<file path="src/rtl/ab_req_data_merge_if.sv">
`default_nettype none
// ============================================================================
// Module      : ab_req_data_merge_if
// Description : Bundle of the channel A request, channel B data and merged
//               output signals of the A/B request-data merger.
//               slave  - merger view (requests/data in, beats out)
//               master - driver/consumer view (the opposite directions)
// Ports       : Valid_Addr/Address/Length/Addr_Ready       channel A request
//               Valid_Data/Data/Data_Ready                  channel B data
//               Out_Valid/Out_Ready/Out_Addr/Out_Data/Out_Last  beat stream
//               Err_Orphan, Pending_Count                   status
// Revision    : 1.0 - initial release
// ============================================================================
interface ab_req_data_merge_if #(
    parameter int ADDR_W = 12,
    parameter int LEN_W  = 4,
    parameter int DATA_W = 24,
    parameter int DEPTH  = 4
);
    localparam int CNT_W = $clog2(DEPTH + 1);

    logic              Valid_Addr;
    logic [ADDR_W-1:0] Address;
    logic [LEN_W-1:0]  Length;
    logic              Addr_Ready;
    logic              Valid_Data;
    logic [DATA_W-1:0] Data;
    logic              Data_Ready;
    logic              Out_Valid;
    logic              Out_Ready;
    logic [ADDR_W-1:0] Out_Addr;
    logic [DATA_W-1:0] Out_Data;
    logic              Out_Last;
    logic              Err_Orphan;
    logic [CNT_W-1:0]  Pending_Count;

    modport slave (
        input  Valid_Addr, Address, Length, Valid_Data, Data, Out_Ready,
        output Addr_Ready, Data_Ready, Out_Valid, Out_Addr, Out_Data,
               Out_Last, Err_Orphan, Pending_Count
    );

    modport master (
        output Valid_Addr, Address, Length, Valid_Data, Data, Out_Ready,
        input  Addr_Ready, Data_Ready, Out_Valid, Out_Addr, Out_Data,
               Out_Last, Err_Orphan, Pending_Count
    );
endinterface
`default_nettype wire

</file>
<file path="src/rtl/ab_req_data_merge.sv">
`default_nettype none
// ============================================================================
// Module      : ab_req_data_merge
// Description : Queues channel A burst requests {Address, Length} in a small
//               FIFO and pairs the head request with Length+1 channel B data
//               beats, producing a per-beat stream carrying the beat address
//               (base + beat index, wrapping) and a last-beat marker.
//               Data arriving with no queued request is dropped and flagged.
// Ports       : clk  - clock, all state on rising edge
//               rst  - synchronous active-high reset
//               bus  - ab_req_data_merge_if.slave (request, data, output
//                      stream, Err_Orphan pulse, Pending_Count occupancy)
// Revision    : 1.0 - initial release
// ============================================================================
module ab_req_data_merge #(
    parameter int ADDR_W = 12,
    parameter int LEN_W  = 4,
    parameter int DATA_W = 24,
    parameter int DEPTH  = 4
) (
    input  wire logic           clk,
    input  wire logic           rst,
    ab_req_data_merge_if.slave  bus
);
    localparam int PTR_W = $clog2(DEPTH);
    localparam int CNT_W = $clog2(DEPTH + 1);

    // Request FIFO storage (no reset needed: only read when count != 0)
    logic [ADDR_W-1:0] addr_mem_q [DEPTH];
    logic [LEN_W-1:0]  len_mem_q  [DEPTH];

    logic [PTR_W-1:0]  wr_ptr_q, wr_ptr_d;
    logic [PTR_W-1:0]  rd_ptr_q, rd_ptr_d;
    logic [CNT_W-1:0]  count_q, count_d;
    logic [LEN_W-1:0]  beat_cnt_q, beat_cnt_d;

    logic              out_valid_q, out_valid_d;
    logic [ADDR_W-1:0] out_addr_q, out_addr_d;
    logic [DATA_W-1:0] out_data_q, out_data_d;
    logic              out_last_q, out_last_d;
    logic              err_orphan_q, err_orphan_d;

    logic              w_full;
    logic              w_empty;
    logic              w_addr_ready;
    logic              w_data_ready;
    logic              w_push;
    logic              w_data_acc;
    logic              w_is_last;
    logic              w_pop;
    logic [ADDR_W-1:0] w_head_addr;
    logic [LEN_W-1:0]  w_head_len;
    logic [ADDR_W-1:0] w_beat_off;

    assign w_full  = (count_q == CNT_W'(DEPTH));
    assign w_empty = (count_q == '0);

    // Readiness is suppressed during reset; full does not anticipate a pop.
    assign w_addr_ready = !rst && !w_full;
    assign w_data_ready = !rst && !w_empty && (!out_valid_q || bus.Out_Ready);

    assign w_push     = bus.Valid_Addr && w_addr_ready;
    assign w_data_acc = bus.Valid_Data && w_data_ready;

    assign w_head_addr = addr_mem_q[rd_ptr_q];
    assign w_head_len  = len_mem_q[rd_ptr_q];
    assign w_beat_off  = ADDR_W'(beat_cnt_q);
    assign w_is_last   = (beat_cnt_q == w_head_len);
    assign w_pop       = w_data_acc && w_is_last;

    always_comb begin
        wr_ptr_d     = wr_ptr_q;
        rd_ptr_d     = rd_ptr_q;
        count_d      = count_q;
        beat_cnt_d   = beat_cnt_q;
        out_valid_d  = out_valid_q;
        out_addr_d   = out_addr_q;
        out_data_d   = out_data_q;
        out_last_d   = out_last_q;
        // The check uses the registered count, so a request pushed in the
        // same cycle does not rescue the beat.
        err_orphan_d = bus.Valid_Data && w_empty;

        if (w_push) begin
            wr_ptr_d = wr_ptr_q + PTR_W'(1);
        end
        if (w_pop) begin
            rd_ptr_d = rd_ptr_q + PTR_W'(1);
        end
        if (w_push && !w_pop) begin
            count_d = count_q + CNT_W'(1);
        end else if (!w_push && w_pop) begin
            count_d = count_q - CNT_W'(1);
        end

        if (w_data_acc) begin
            out_valid_d = 1'b1;
            out_data_d  = bus.Data;
            out_addr_d  = w_head_addr + w_beat_off;   // wraps modulo 2^ADDR_W
            out_last_d  = w_is_last;
            beat_cnt_d  = w_is_last ? '0 : beat_cnt_q + LEN_W'(1);
        end else if (bus.Out_Ready) begin
            out_valid_d = 1'b0;
        end
    end

    always_ff @(posedge clk) begin
        if (rst) begin
            wr_ptr_q     <= '0;
            rd_ptr_q     <= '0;
            count_q      <= '0;
            beat_cnt_q   <= '0;
            out_valid_q  <= 1'b0;
            out_addr_q   <= '0;
            out_data_q   <= '0;
            out_last_q   <= 1'b0;
            err_orphan_q <= 1'b0;
        end else begin
            wr_ptr_q     <= wr_ptr_d;
            rd_ptr_q     <= rd_ptr_d;
            count_q      <= count_d;
            beat_cnt_q   <= beat_cnt_d;
            out_valid_q  <= out_valid_d;
            out_addr_q   <= out_addr_d;
            out_data_q   <= out_data_d;
            out_last_q   <= out_last_d;
            err_orphan_q <= err_orphan_d;
        end
    end

    always_ff @(posedge clk) begin
        if (w_push) begin
            addr_mem_q[wr_ptr_q] <= bus.Address;
            len_mem_q[wr_ptr_q]  <= bus.Length;
        end
    end

    assign bus.Addr_Ready    = w_addr_ready;
    assign bus.Data_Ready    = w_data_ready;
    assign bus.Out_Valid     = out_valid_q;
    assign bus.Out_Addr      = out_addr_q;
    assign bus.Out_Data      = out_data_q;
    assign bus.Out_Last      = out_last_q;
    assign bus.Err_Orphan    = err_orphan_q;
    assign bus.Pending_Count = count_q;
endmodule
`default_nettype wire

</file>
<file path="src/flat_wrapper.sv">
// flat-port wrapper written by rule: the top's interface ports become plain ports
module ab_req_data_merge_flat 
#(
    parameter int ADDR_W = 12,
    parameter int LEN_W  = 4,
    parameter int DATA_W = 24,
    parameter int DEPTH  = 4
)
  (clk, rst, bus_Valid_Addr, bus_Address, bus_Length, bus_Valid_Data, bus_Data, bus_Out_Ready, bus_Addr_Ready, bus_Data_Ready, bus_Out_Valid, bus_Out_Addr, bus_Out_Data, bus_Out_Last, bus_Err_Orphan, bus_Pending_Count);
  ab_req_data_merge_if #(.ADDR_W(ADDR_W), .LEN_W(LEN_W), .DATA_W(DATA_W), .DEPTH(DEPTH)) bus_i ();
  input  wire logic clk;
  input  wire logic rst;
  input wire logic [$bits(bus_i.Valid_Addr)-1:0] bus_Valid_Addr;
  input wire logic [$bits(bus_i.Address)-1:0] bus_Address;
  input wire logic [$bits(bus_i.Length)-1:0] bus_Length;
  input wire logic [$bits(bus_i.Valid_Data)-1:0] bus_Valid_Data;
  input wire logic [$bits(bus_i.Data)-1:0] bus_Data;
  input wire logic [$bits(bus_i.Out_Ready)-1:0] bus_Out_Ready;
  output wire logic [$bits(bus_i.Addr_Ready)-1:0] bus_Addr_Ready;
  output wire logic [$bits(bus_i.Data_Ready)-1:0] bus_Data_Ready;
  output wire logic [$bits(bus_i.Out_Valid)-1:0] bus_Out_Valid;
  output wire logic [$bits(bus_i.Out_Addr)-1:0] bus_Out_Addr;
  output wire logic [$bits(bus_i.Out_Data)-1:0] bus_Out_Data;
  output wire logic [$bits(bus_i.Out_Last)-1:0] bus_Out_Last;
  output wire logic [$bits(bus_i.Err_Orphan)-1:0] bus_Err_Orphan;
  output wire logic [$bits(bus_i.Pending_Count)-1:0] bus_Pending_Count;
  assign bus_i.Valid_Addr = bus_Valid_Addr;
  assign bus_i.Address = bus_Address;
  assign bus_i.Length = bus_Length;
  assign bus_i.Valid_Data = bus_Valid_Data;
  assign bus_i.Data = bus_Data;
  assign bus_i.Out_Ready = bus_Out_Ready;
  assign bus_Addr_Ready = bus_i.Addr_Ready;
  assign bus_Data_Ready = bus_i.Data_Ready;
  assign bus_Out_Valid = bus_i.Out_Valid;
  assign bus_Out_Addr = bus_i.Out_Addr;
  assign bus_Out_Data = bus_i.Out_Data;
  assign bus_Out_Last = bus_i.Out_Last;
  assign bus_Err_Orphan = bus_i.Err_Orphan;
  assign bus_Pending_Count = bus_i.Pending_Count;
  ab_req_data_merge #(.ADDR_W(ADDR_W), .LEN_W(LEN_W), .DATA_W(DATA_W), .DEPTH(DEPTH)) u_core (.clk(clk), .rst(rst), .bus(bus_i));
endmodule
</file>
<file path="config.mk">
export PLATFORM = ihp-sg13g2
export DESIGN_NAME = ab_req_data_merge_flat
export DESIGN_NICKNAME = d
export VERILOG_FILES = /design/src/rtl/ab_req_data_merge_if.sv /design/src/rtl/ab_req_data_merge.sv /design/src/flat_wrapper.sv
export SDC_FILE = /design/constraint.sdc
export NUM_CORES = 1
export LEC_CHECK = 0
export ABC_AREA = 0
export ABC_CLOCK_PERIOD_IN_PS = 3800
export BUFFER_PORTS_ARGS = -buffer_cell sg13g2_buf_2
export CAP_MARGIN = 20
export CORE_MARGIN = 35
export CORE_UTILIZATION = 55
export DETAILED_ROUTE_END_ITERATION = 8
export GPL_TIMING_DRIVEN = 0
export PLACE_DENSITY_LB_ADDON = 0.15
export SLEW_MARGIN = 5
export SYNTH_ARGS = -nofsm -noshare
export SYNTH_HDL_FRONTEND = slang
export SYNTH_SLANG_ARGS = --single-unit
</file>
<file path="constraint.sdc">
create_clock -name clk -period 3.8 [get_ports clk]
set_input_delay 0.76 -clock clk [delete_from_list [all_inputs] [get_ports clk]]
set_output_delay 0.76 -clock clk [all_outputs]
set_load 0.02 [all_outputs]
</file>
==> impl_results.md, run 1 <==
- CP endpoint kind: flip-flop
- Top cell type's share of synthesized area: between 50% and 60%
- Buffers on Ports: 87
- GR Overflow Total: 0
- Fin. Hold Viols: 0
- GPL Wtd Cong: 0.560
- Crit-path max FO: 8
- Core Box Area: approximately 17000 µm²
- Vias in the first global route: 4207
- Largest net degree at the start of global routing: 17
- Library cells used by synthesis: 31
- Power per Cell Area: between 200 and 300 nW/µm²
- Post-Place Cell Area: ~12000 µm²
- Top post-synthesis cells by area: dfrbpq_1, mux2_1, mux4_1
- CTS Buf Count: a little under 50
- Worst Tran Pin Value: roughly 0.43 ns
- Initial antenna violation count: 0
- Synth Warn #: 1
- Startpoint Class: flip-flop
- Initial drt markers: 169
- Critical path arrival: 2.73 ns
- Initial DRT Pass Iterations: 4
- Vias per inst: around 5.3
- Final Max Tran Viols: 0
- Crit path kind: reg -> reg
- Status: finished, violations left
- Worst min path class: reg -> reg
- LEAKAGE: between 300 and 400 nW
- FP Rows: 34
- Setup violations, final: 0
- Area Overhead vs Synth: 27.2%
- Slew Limit Headroom: 83.0%
- Via count: around 4000
- Crit path time final: 2.43 ns
- # Post-CTS Setup Buffers: 0
- TritonCTS clock tree: done
- Worst setup margin: ~1.4 ns
- MaxCap Viol Count: 0
- CTS sink count: 116
- Final net count: 770
- Fillers: 762
- DRC viols: 0
- Mapped Avg Cell Area: about 22 µm²
- Height of the die: ~200 µm
- Hold path depth: 2
- First-pass GRT wire length: 29800 µm
- Critical Path RT: 4.10 ns
- Worst R2R Path Depth: 12
- Ant diodes: 0
- Final ANT Viol Nets: 0
- Core Util, Final: 73.2%
- H-tree depth: 5
- Worst vdd ir: roughly 2.8 mV
- Register area share after synthesis: 57.4%
- Clock Skew: approximately 0.015 ns
- Routed wire per std cell: about 27 µm
- Worst-skew pair later-pin latency: 0.43 ns
- Maximum operating frequency: ~410 MHz
- I/O pin total: 89
- Final Routed Wirelength: a little under 20000 µm
- Netlist Area Pre-Place: approximately 10000 µm²
- Global Route Usage Sum: 6.30%
- Syn Inst Count: around 450
- Clock buffer depth: 3
- DIE WIDTH: between 200 and 250 µm
- Min-delay src: u_core.bus.Out_Addr[8]$_SDFFE_PP0P_
- Clock-pin transition on the worst setup and hold timing paths: ~0.030 ns
- Largest area contributor in the synthesized netlist: dfrbpq_1
- Die footprint: 41700 µm²
- Initial Utilization: a little under three fifths
- Synth Register Bits: between 100 and 150
- Failing checks: max-fanout violations
- Root buffer cell: buf_4
- Finished Cell Area: 12600 µm²
- RSZ-0062 raised after global routing: no
- Share of layout cells above drive strength 1: 21.6%
- Max-fanout violation count: 1
- Place WS: 1.35 ns
- PostCTS Resize Cnt: 0
- Tap Count: 0
- Sequential cell area: 5680 µm²
- DP Wirelength: about 15000 µm
- Multi-input gate area: roughly 3800 µm²
- Total Neg Setup Slack: 0 ns
- Hold Buf Count CTS: 0
- Crit share post-route: around 64%
[worst paths after layout]
check	to	slack, ns
min reg2reg	u_core.bus.Out_Addr[8]$_SDFFE_PP0P_	0.29
max reg2reg	u_core.bus.Pending_Count[1]$_SDFFE_PP0P_	1.37
max	u_core.bus.Pending_Count[1]$_SDFFE_PP0P_	1.37
min	u_core.bus.Out_Addr[8]$_SDFFE_PP0P_	0.29
[metal layers]
layer | up-vias | global-route usage (%) | routed length, µm
Metal1 | 2106 | - | -
Metal5 | - | 0 | 0
Metal3 | 46 | 10.3 | 8830
Metal2 | 1745 | 15.4 | 10400
Metal4 | 0 | 0 | 276
[layout by cell type, fill, tap and decap left out]
cell / netlist / layout
nand2b_1: 2 / 2
nand3b_1: 2 / 2
nor3_1: 5 / 5
buf_8: 3 / 19
o21ai_1: 11 / 11
buf_16: 1 / 1
nand2_1: 64 / 64
dfrbpq_1: 116 / 116
buf_2: 4 / 91
nor3_2: 2 / 2
a21o_1: 3 / 3
and3_1: 1 / 1
inv_1: 4 / 16
xor2_1: 6 / 6
inv_2: 1 / 1
nand3_1: 11 / 11
nor2_1: 27 / 27
a21oi_1: 38 / 38
buf_1: 16 / 36
nor2b_1: 4 / 4
buf_4: 9 / 42
a21oi_2: 2 / 2
and4_1: 1 / 1
a22oi_1: 2 / 2
mux4_1: 15 / 15
nand2_2: 1 / 1
and2_1: 7 / 7
or2_1: 5 / 5
tiehi: 1 / 116
xnor2_1: 19 / 19
mux2_1: 69 / 69
[cell usage after synthesis, drive strengths merged]
cell type  instances
a21o               3
a21oi             40
a22oi              2
and2               7
and3               1
and4               1
buf               33
dfrbpq           116
inv                5
mux2              69
mux4              15
nand2             65
nand2b             2
nand3             11
nand3b             2
nor2              27
nor2b              4
nor3               7
o21ai             11
or2                5
tiehi              1
xnor2             19
xor2               6
[state kept, by name, summed over array words and instances, names as in the netlist, named ones only]
| register | cells |
|---|---|
| u_core.bus.Out_Valid | 1 |
| u_core.bus.Err_Orphan | 1 |
| u_core.rd_ptr_q | 2 |
| u_core.len_mem_q | 16 |
| u_core.bus.Out_Data | 24 |
| u_core.beat_cnt_q | 4 |
| u_core.wr_ptr_q | 2 |
| u_core.addr_mem_q | 48 |
| u_core.bus.Out_Last | 1 |
| u_core.bus.Pending_Count | 3 |
| u_core.bus.Out_Addr | 12 |
[kinds of logic after synthesis]
group	count (synthesis)	synth area share [%]
other cells	1	0.0733
buf+inv	38	4.32
compound gates	56	5.39
flops	116	57.4
simple gates	132	10.8
mux	84	18.4
xor+xnor	25	3.66
[per-stage QoR]
stage	power, mW	instances	hold WS, ns
after global placement	2.21	654	0.278
after global routing	3.33	735	0.301
final	3.22	735	0.288
after floorplan	2.13	567	0.299
after detailed placement	2.23	674	0.280
after CTS	3.22	735	0.292
[critical path, stage by stage, from the launching register on]
cell      delay, ns
dfrbpq_1       0.21
buf_16         0.09
buf_1          0.34
buf_8          0.18
buf_1          0.28
mux4_1         0.33
xor2_1         0.12
nor3_2         0.09
buf_4          0.11
buf_1          0.18
mux2_1         0.22
xnor2_1        0.10
nor2_1         0.05
[layout make-up]
class | count | share of cell area, %
Inverter | 5 | 0.231
Sequential cell | 116 | 45.1
Multi-Input combinational cell | 297 | 30.1
Tie cell | 116 | 6.68
Clock inverter | 12 | 0.519
Clock buffer | 49 | 6.80
Timing Repair Buffer | 107 | 7.42
Buffer | 33 | 3.17
[where the power goes]
| part | switching, mW | internal, mW |
|---|---|---|
| logic | 0.135 | 0.160 |
| registers | 0.0545 | 1.86 |
| clock network | 0.371 | 0.633 |
Note: power is estimated with default switching activity, not from simulation.
==> run 2, diff against run 1 <==
--- a/config.mk
+++ b/config.mk
@@ -5,12 +5,12 @@
 export SDC_FILE = /design/constraint.sdc
 export NUM_CORES = 1
 export LEC_CHECK = 0
-export ABC_AREA = 0
-export ABC_CLOCK_PERIOD_IN_PS = 3800
+export ABC_AREA = 1
+export ABC_CLOCK_PERIOD_IN_PS = 2100
 export BUFFER_PORTS_ARGS = -buffer_cell sg13g2_buf_2
 export CAP_MARGIN = 20
 export CORE_MARGIN = 35
-export CORE_UTILIZATION = 55
+export CORE_UTILIZATION = 51
 export DETAILED_ROUTE_END_ITERATION = 8
 export GPL_TIMING_DRIVEN = 0
 export PLACE_DENSITY_LB_ADDON = 0.15
==> constraint.sdc (replaced) <==
create_clock -name clk -period 2.1 [get_ports clk]
set_input_delay 0.42 -clock clk [delete_from_list [all_inputs] [get_ports clk]]
set_output_delay 0.42 -clock clk [all_outputs]
set_load 0.02 [all_outputs]
==> run 2 against run 1 <==
Net effect: the flow still finishes with violations (max-fanout violations); first-iteration DRC count up 82%; area after synthesis down 1.3%; setup slack worse by 1.2 ns; core utilization down 4.0 points; sequential cell count unchanged; wire length up 16%; critical path depth up 3; critical endpoint is now u_core.bus.Out_Addr[11]$_SDFFE_PP0P_; largest power group unchanged.
==> impl_results.md, run 2 <==
- Status: finished, violations left
- Failing checks: max-fanout violations
- Clock Skew: 0.0116 ns (-0.00293 ns)
- Critical path arrival: 2.25 ns (-0.48 ns)
- RSZ-0062 raised after global routing: no
- Multi-input gate area: 3370 µm² (-11%)
- Mapped Avg Cell Area: 16.1 µm² (-27%)
- DRT Metal2 WL: 11400 µm (+9.8%)
- Setup violations, final: 0 (unchanged)
- Hold Buf Count CTS: 0 (unchanged)
- Prevailing post-synth register cell: dfrbpq_1
- Final net count: 947 (+23%)
- DP Wirelength: 17800 µm (+15%)
- Global Route Usage Sum: 6.94% (+0.64 points)
- Max-fanout violation count: 1 (unchanged)
- CP max stage delay: 0.23 ns (-0.11 ns)
- Register area share after synthesis: 58.1% (+0.75 points)
- Final Routed Wirelength: 22700 µm (+16%)
- Initial DRT Pass Iterations: 5 (+1)
- Worst min path class: in -> reg
- Routed wire per std cell: 24.9 µm (-6.4%)
- I/O pin total: 89 (unchanged)
- Most frequent cells in the layout: o21ai_1, tiehi, dfrbpq_1
- CP endpoint kind: flip-flop
- Synth Warn #: 1 (unchanged)
- Slew Limit Headroom: 88.6% (+5.6 points)
- Crit-path slowest cell: dfrbpq_2
- Power per Cell Area: 477 nW/µm² (+87%)
- Worst vdd ir: 8.70 mV (+210%)
- DRC viols: 0 (unchanged)
- Core Box Area: 18300 µm² (+6.3%)
- Maximum operating frequency: 516 MHz (+25%)
- CTS sink count: 116 (unchanged)
- Clock buffer depth: 3 (unchanged)
- Startpoint Class: flip-flop
- DIE WIDTH: 208 µm (+2.1%)
- Most used cell, CP: buf_2
- First-pass GRT wire length: 34100 µm (+14%)
- Worst Tran Pin Value: 0.287 ns (-0.139 ns)
- Fin. Hold Viols: 0 (unchanged)
- Area Overhead vs Synth: 29.3%
- Top cell type's share of synthesized area: 58.1% (+0.75 points)
- Via count: 4907 (+26%)
- H-tree depth: 5 (unchanged)
- Initial drt markers: 307 (+82%)
- FP Rows: 35 (+2.9%)
- Largest net degree at the start of global routing: 17 (unchanged)
- Crit path time final: 1.94 ns (-0.493 ns)
- Height of the die: 208 µm (+2.1%)
- Syn Inst Count: 608 (+35%)
- Clock-pin transition on the worst setup and hold timing paths: 0.04 ns (about the same)
- Post-Place Cell Area: 11600 µm² (-0.20%)
- Netlist Area Pre-Place: 9780 µm² (-1.3%)
- Buf/Inv on CP: 4 (-2)
- Finished Layout Cells: 912 (+24%)
- Crit path kind: reg -> reg
- Finished Cell Area: 12600 µm² (+0.39%)
- Crit share post-route: 92.3% (+28 points)
- LEAKAGE: 421 nW (+14%)
- Metal3 wire length: 10500 µm (+19%)
- Top post-synthesis cells by area: dfrbpq_1, o21ai_1, nand2_1
- GR Overflow Total: 0 (unchanged)
- Share of layout cells above drive strength 1: 17.3% (-4.3 points)
- Synth Register Bits: 116 (unchanged)
- MaxCap Viol Count: 0 (unchanged)
- Initial Utilization: 53.5% (-4.1 points)
- Cell with the most instances after synthesis: o21ai_1
- Placed cells: 844 (+25%)
- Routed wl Metal4: 701 µm (+150%)
- Buffers on Ports: 88 (+1.1%)
- Vias in the first global route: 5067 (+20%)
- Root buffer cell: buf_4
- Crit path cell chain: buf_8 -> buf_2 -> buf_2 -> buf_2 -> o21ai_1 -> a21oi_1 -> nor2b_1 -> nand2_2 -> nand2_2 -> nand4_1 -> nor3_2 -> nand3_1 -> nand2b_1 -> nor2b_2 -> nor2b_2
- Core Util, Final: 69.1% (-4.0 points)
- Library cells used by synthesis: 25 (-19%)
- CTS Buf Count: 49 (unchanged)
- Largest reg by FF count: u_core.addr_mem_q
- Vias per inst: 5.38 (+1.5%)
- Crit-path max FO: 8 (unchanged)
- Commonest non-fill, non-tap cell in the layout: o21ai_1
- Sequential cell area: 5680 µm² (about the same)
- Final ANT Viol Nets: 0 (unchanged)
- Total Neg Setup Slack: 0 ns (unchanged)
- Die footprint: 43500 µm² (+4.2%)
- Final Max Tran Viols: 0 (unchanged)
- Worst-skew pair later-pin latency: 0.42 ns (about the same)
- Largest area contributor in the synthesized netlist: dfrbpq_1
- GPL Wtd Cong: 0.577 (+3.1%)
- Max FFs per register: 48 (unchanged)
- Ant diodes: 0 (unchanged)
- Fillers: 902 (+18%)
- Critical Path RT: 2.41 ns (-1.69 ns)
- Initial antenna violation count: 0 (unchanged)
- Commonest cells post-synth: o21ai_1, dfrbpq_1, nand2_1
- Tap Count: 0 (unchanged)
- TritonCTS clock tree: done
- Worst path top cell family by delay: simple AND/OR/NAND/NOR gates
[run 2: cell type report]
cell class / instances / share of cell area [%]
sequential: 116 / 45.0
clock buffer: 49 / 6.77
clock inverter: 12 / 0.517
timing repair buffer: 128 / 8.65
multi-input combinational: 382 / 26.7
buffer: 36 / 2.55
inverter: 73 / 3.23
tie: 116 / 6.66
[run 2: what timing repair did]
item / in CTS / in global routing
gates resized for setup: 3 / 3
setup buffers: 5 / 2
pin swaps: 2 / 4
endpoints found under the hold margin: 0 / 0
setup endpoints to repair: 11 / 10
[run 2: routing by layer]
metal   up-vias  global-route usage (%)  share of wire (%)
Metal5        -                       0               0.12
Metal4        2                  0.0507                3.1
Metal3      118                    11.3                 46
Metal2     2223                    16.9                 50
Metal1     2564                       -                  -
[run 2: through the flow]
stage	power [mW]	setup slack (ns)	hold slack [ns]
3_3_place_gp	4.16	0.221	0.276
6_report	6.03	0.162	0.161
2_1_floorplan	3.95	0.494	0.268
4_1_cts	6.04	0.0622	0.150
5_1_grt	6.26	0.000375	0.128
3_5_place_dp	4.21	-0.147	0.280
[run 2: cell families after synthesis]
| family | count (synthesis) | share of synthesized area (%) |
|---|---|---|
| AO/OA/AOI/OAI | 194 | 18.1 |
| XOR/XNOR | 15 | 2.23 |
| buffers and inverters | 109 | 7.48 |
| flip-flops | 116 | 58.1 |
| other | 1 | 0.0742 |
| AND/OR/NAND/NOR | 173 | 14.0 |
[run 2: worst paths after layout]
| path | startpoint | endpoint | slack (ns) | depth (start not counted) |
|---|---|---|---|---|
| worst min register to register | u_core.bus.Out_Data[21]$_SDFFE_PP0P_ | u_core.bus.Out_Data[21]$_SDFFE_PP0P_ | 0.29 | 2 |
| worst max register to register | flip-flop | u_core.bus.Out_Addr[11]$_SDFFE_PP0P_ | 0.16 | 15 |
| worst max-delay path | flip-flop | u_core.bus.Out_Addr[11]$_SDFFE_PP0P_ | 0.16 | 15 |
| worst min-delay path | bus_Valid_Data | u_core.bus.Err_Orphan$_SDFF_PP0_ | 0.16 | 3 |
[run 2: report_power, final]
part / total, mW / internal (mW) / switching [mW]
Sequential: 3.53 / 3.42 / 0.106
Clock: 1.84 / 1.15 / 0.690
Combinational: 0.664 / 0.251 / 0.413
Total: 6.03 / 4.82 / 1.21
[run 2: worst min-delay path, stage by stage]
cell and delay [ns]:
buf_2 0.06, inv_1 0.03, nor3_1 0.04
==> run 3, diff against run 2 <==
--- a/config.mk
+++ b/config.mk
@@ -13,7 +13,7 @@
 export CORE_UTILIZATION = 51
 export DETAILED_ROUTE_END_ITERATION = 8
 export GPL_TIMING_DRIVEN = 0
-export PLACE_DENSITY_LB_ADDON = 0.15
+export PLACE_DENSITY = 0.78
 export SLEW_MARGIN = 5
 export SYNTH_ARGS = -nofsm -noshare
 export SYNTH_HDL_FRONTEND = slang
==> run 3 against run 2 <==
Net effect: the flow still finishes with violations (max-fanout violations); via count up 2.3%; combinational power rose by 3%; final cell count grew 0.22%; register-to-register slack worse by 0.04 ns; clock skew fell by 0.0033 ns; non-clock buffer count grew 2; critical path depth shrank 1; die area unchanged; largest cell class unchanged; largest power group unchanged.
==> impl_results.md, run 3 (synthesized netlist as in run 2, its figures left out) <==
- Status: finished, violations left
- Failing checks: max-fanout violations
- TritonCTS clock tree: done
- Largest net degree at the start of global routing: 17 (unchanged)
- Hold Buf Count CTS: 0 (unchanged)
- Finished Cell Area: 12700 µm² (+0.16%)
- Crit share post-route: 94.0% (+1.7 points)
- Global Route Usage Sum: 7.23% (+0.29 points)
- Buffers on Ports: 88 (unchanged)
- Vias per inst: 5.49 (+2.1%)
- Final net count: 949 (+0.21%)
- Setup violations, final: 0 (unchanged)
- Power Total: 6.06 mW (+0.47%)
- MaxCap Viol Count: 0 (unchanged)
- Worst R2R Path Depth: 14 (-1)
- Hold path depth: 3 (unchanged)
- Routed wire per std cell: 26.1 µm (+5.0%)
- Fin. Hold Viols: 0 (unchanged)
- CP endpoint kind: flip-flop
- Core Box Area: 18300 µm² (unchanged)
- Total Neg Setup Slack: 0 ns (unchanged)
- I/O pin total: 89 (unchanged)
- FP Rows: 35 (unchanged)
- CP max stage delay: 0.23 ns (about the same)
- Most frequent cells in the layout: o21ai_1, tiehi, dfrbpq_1
- Crit-path slowest cell: dfrbpq_2
- Clock-pin transition on the worst setup and hold timing paths: 0.04 ns (about the same)
- Post-Place Cell Area: 11600 µm² (unchanged)
- CTS sink count: 116 (unchanged)
- Most used cell, CP: buf_2
- DP Wirelength: 18500 µm (+3.9%)
- Die footprint: 43500 µm² (unchanged)
- Clock buffer depth: 3 (unchanged)
- Buf/Inv on CP: 5 (+1)
- Largest reg by FF count: u_core.addr_mem_q
- Crit path time final: 1.97 ns (+0.0360 ns)
- Worst path top cell family by delay: simple AND/OR/NAND/NOR gates
- Final Max Tran Viols: 0 (unchanged)
- Maximum operating frequency: 507 MHz (-1.8%)
- LEAKAGE: 419 nW (-0.37%)
- Area Overhead vs Synth: 29.5%
- GPL Wtd Cong: 0.591 (+2.4%)
- First-pass GRT wire length: 35400 µm (+3.9%)
- H-tree depth: 5 (unchanged)
- Worst setup margin: 0.126 ns (-0.0360 ns)
- Via count: 5022 (+2.3%)
- Ant diodes: 0 (unchanged)
- Crit-path max FO: 8 (unchanged)
- Initial Utilization: 53.5% (unchanged)
- GR Metal4 Demand/Resource: 0.304% (+0.25 points)
- Place WS: -0.117 ns (+0.0297 ns)
- R2R Setup Slk: 0.13 ns (-0.04 ns)
- Routing usage on Metal2: 17.5% (+0.58 points)
- Slew Limit Headroom: 88.7% (+0.16 points)
- Critical Path RT: 2.40 ns (about the same)
- Root buffer cell: buf_4
- Vias in the first global route: 5122 (+1.1%)
- Share of layout cells above drive strength 1: 17.5% (+0.18 points)
- GR Overflow Total: 0 (unchanged)
- Height of the die: 208 µm (unchanged)
- Max FFs per register: 48 (unchanged)
- Grt peak-use layer: Metal2
- Initial antenna violation count: 0 (unchanged)
- Commonest non-fill, non-tap cell in the layout: o21ai_1
- Worst path depth: 14 (-1)
- CTS Buf Count: 49 (unchanged)
- DRC viols: 0 (unchanged)
- Tap Count: 0 (unchanged)
- Worst-skew pair later-pin latency: 0.42 ns (about the same)
- Worst min path class: in -> reg
- Startpoint Class: flip-flop
- DIE WIDTH: 208 µm (unchanged)
- Crit path kind: reg -> reg
- Initial DRT Pass Iterations: 5 (unchanged)
- Fillers: 905 (+0.33%)
- Worst Tran Pin Value: 0.283 ns (-0.00404 ns)
- Capturing point of the worst reg2reg path: u_core.bus.Out_Addr[9]$_SDFFE_PP0P_
- Clock Skew: 0.00836 ns (-0.00328 ns)
- Max-fanout violation count: 1 (unchanged)
- Routing usage on Metal3: 11.7% (+0.39 points)
- Final ANT Viol Nets: 0 (unchanged)
- Final Routed Wirelength: 23900 µm (+5.2%)
- Hold EP: u_core.bus.Err_Orphan$_SDFF_PP0_
- Power per Cell Area: 478 nW/µm² (+0.31%)
- Worst vdd ir: 13.3 mV (+53%)
- Critical path arrival: 2.27 ns (+0.02 ns)
- Crit path cell chain: buf_8 -> buf_2 -> buf_2 -> buf_2 -> o21ai_1 -> nand3_1 -> nor2b_2 -> nand2_2 -> nand2_2 -> nand4_1 -> nor3_2 -> buf_1 -> xnor2_1 -> a21oi_1
- Min-delay src: bus_Valid_Data
- Initial drt markers: 279 (-9.1%)
run 3: changes by cell type in the layout (fill, tap and decap cells not counted):
cell and change:
buf_2 +1, nor2b_1 -1, nor2b_2 +1, buf_1 +1
run 3: report_power, final:
part	internal [mW]	switching, mW	total, mW
logic	0.253	0.428	0.681
clock network	1.15	0.697	1.84
registers	3.42	0.111	3.53
run 3: metal layers:
layer	vias to the layer above	routed length (µm)	share of wire (%)
Metal3	143	10900	46
Metal4	5	1090	4.5
Metal1	2574	-	-
Metal5	-	20	0.084
Metal2	2300	11900	50
run 3: layout make-up:
cell class              count  area (µm²)  share of cell area, %
flip-flops and latches    116        5680                   44.9
multi-input cells         382        3370                   26.6
repair buffers            130        1110                   8.77
clock buffers              49         856                   6.76
tie cells                 116         842                   6.65
inverters                  73         408                   3.22
plain buffers              36         323                   2.55
clock inverters            12        65.3                  0.516
run 3: what timing repair did:
item / in CTS / in global routing
setup endpoints to repair: 9 / 11
pin swaps: 2 / 5
gates resized for setup: 3 / 5
setup buffers: 6 / 3
run 3: how the worst max path moves through the flow:
| stage | start | end | slack [ns] |
|---|---|---|---|
| global placement | flip-flop | u_core.bus.Out_Addr[11]$_SDFFE_PP0P_ | 0.25 |
| finish | flip-flop | u_core.bus.Out_Addr[9]$_SDFFE_PP0P_ | 0.13 |
| global route | flip-flop | u_core.bus.Out_Addr[10]$_SDFFE_PP0P_ | -0.02 |
| CTS | flip-flop | u_core.bus.Out_Addr[9]$_SDFFE_PP0P_ | 0.001 |
| floorplan | flip-flop | u_core.bus.Out_Addr[11]$_SDFFE_PP0P_ | 0.49 |
| detailed placement | flip-flop | u_core.bus.Out_Addr[11]$_SDFFE_PP0P_ | -0.12 |
run 3: metrics by stage:
| stage | hold slack (ns) | cells | util, % |
|---|---|---|---|
| after floorplan | 0.268 | 723 | - |
| after global placement | 0.274 | 811 | 62.4 |
| after detailed placement | 0.278 | 844 | 63.7 |
| after CTS | 0.139 | 911 | 69.0 |
| after global routing | 0.122 | 914 | 69.2 |
| final | 0.157 | 914 | 69.2 |
run 3: worst register-to-register path: cells and delay by family, from the launching register on:
kind / cells / stage delay, ns
AND/OR/NAND/NOR: 6 / 0.76
buffers and inverters: 5 / 0.57
flip-flops: 1 / 0.23
AO/OA/AOI/OAI: 2 / 0.21
XOR/XNOR: 1 / 0.09
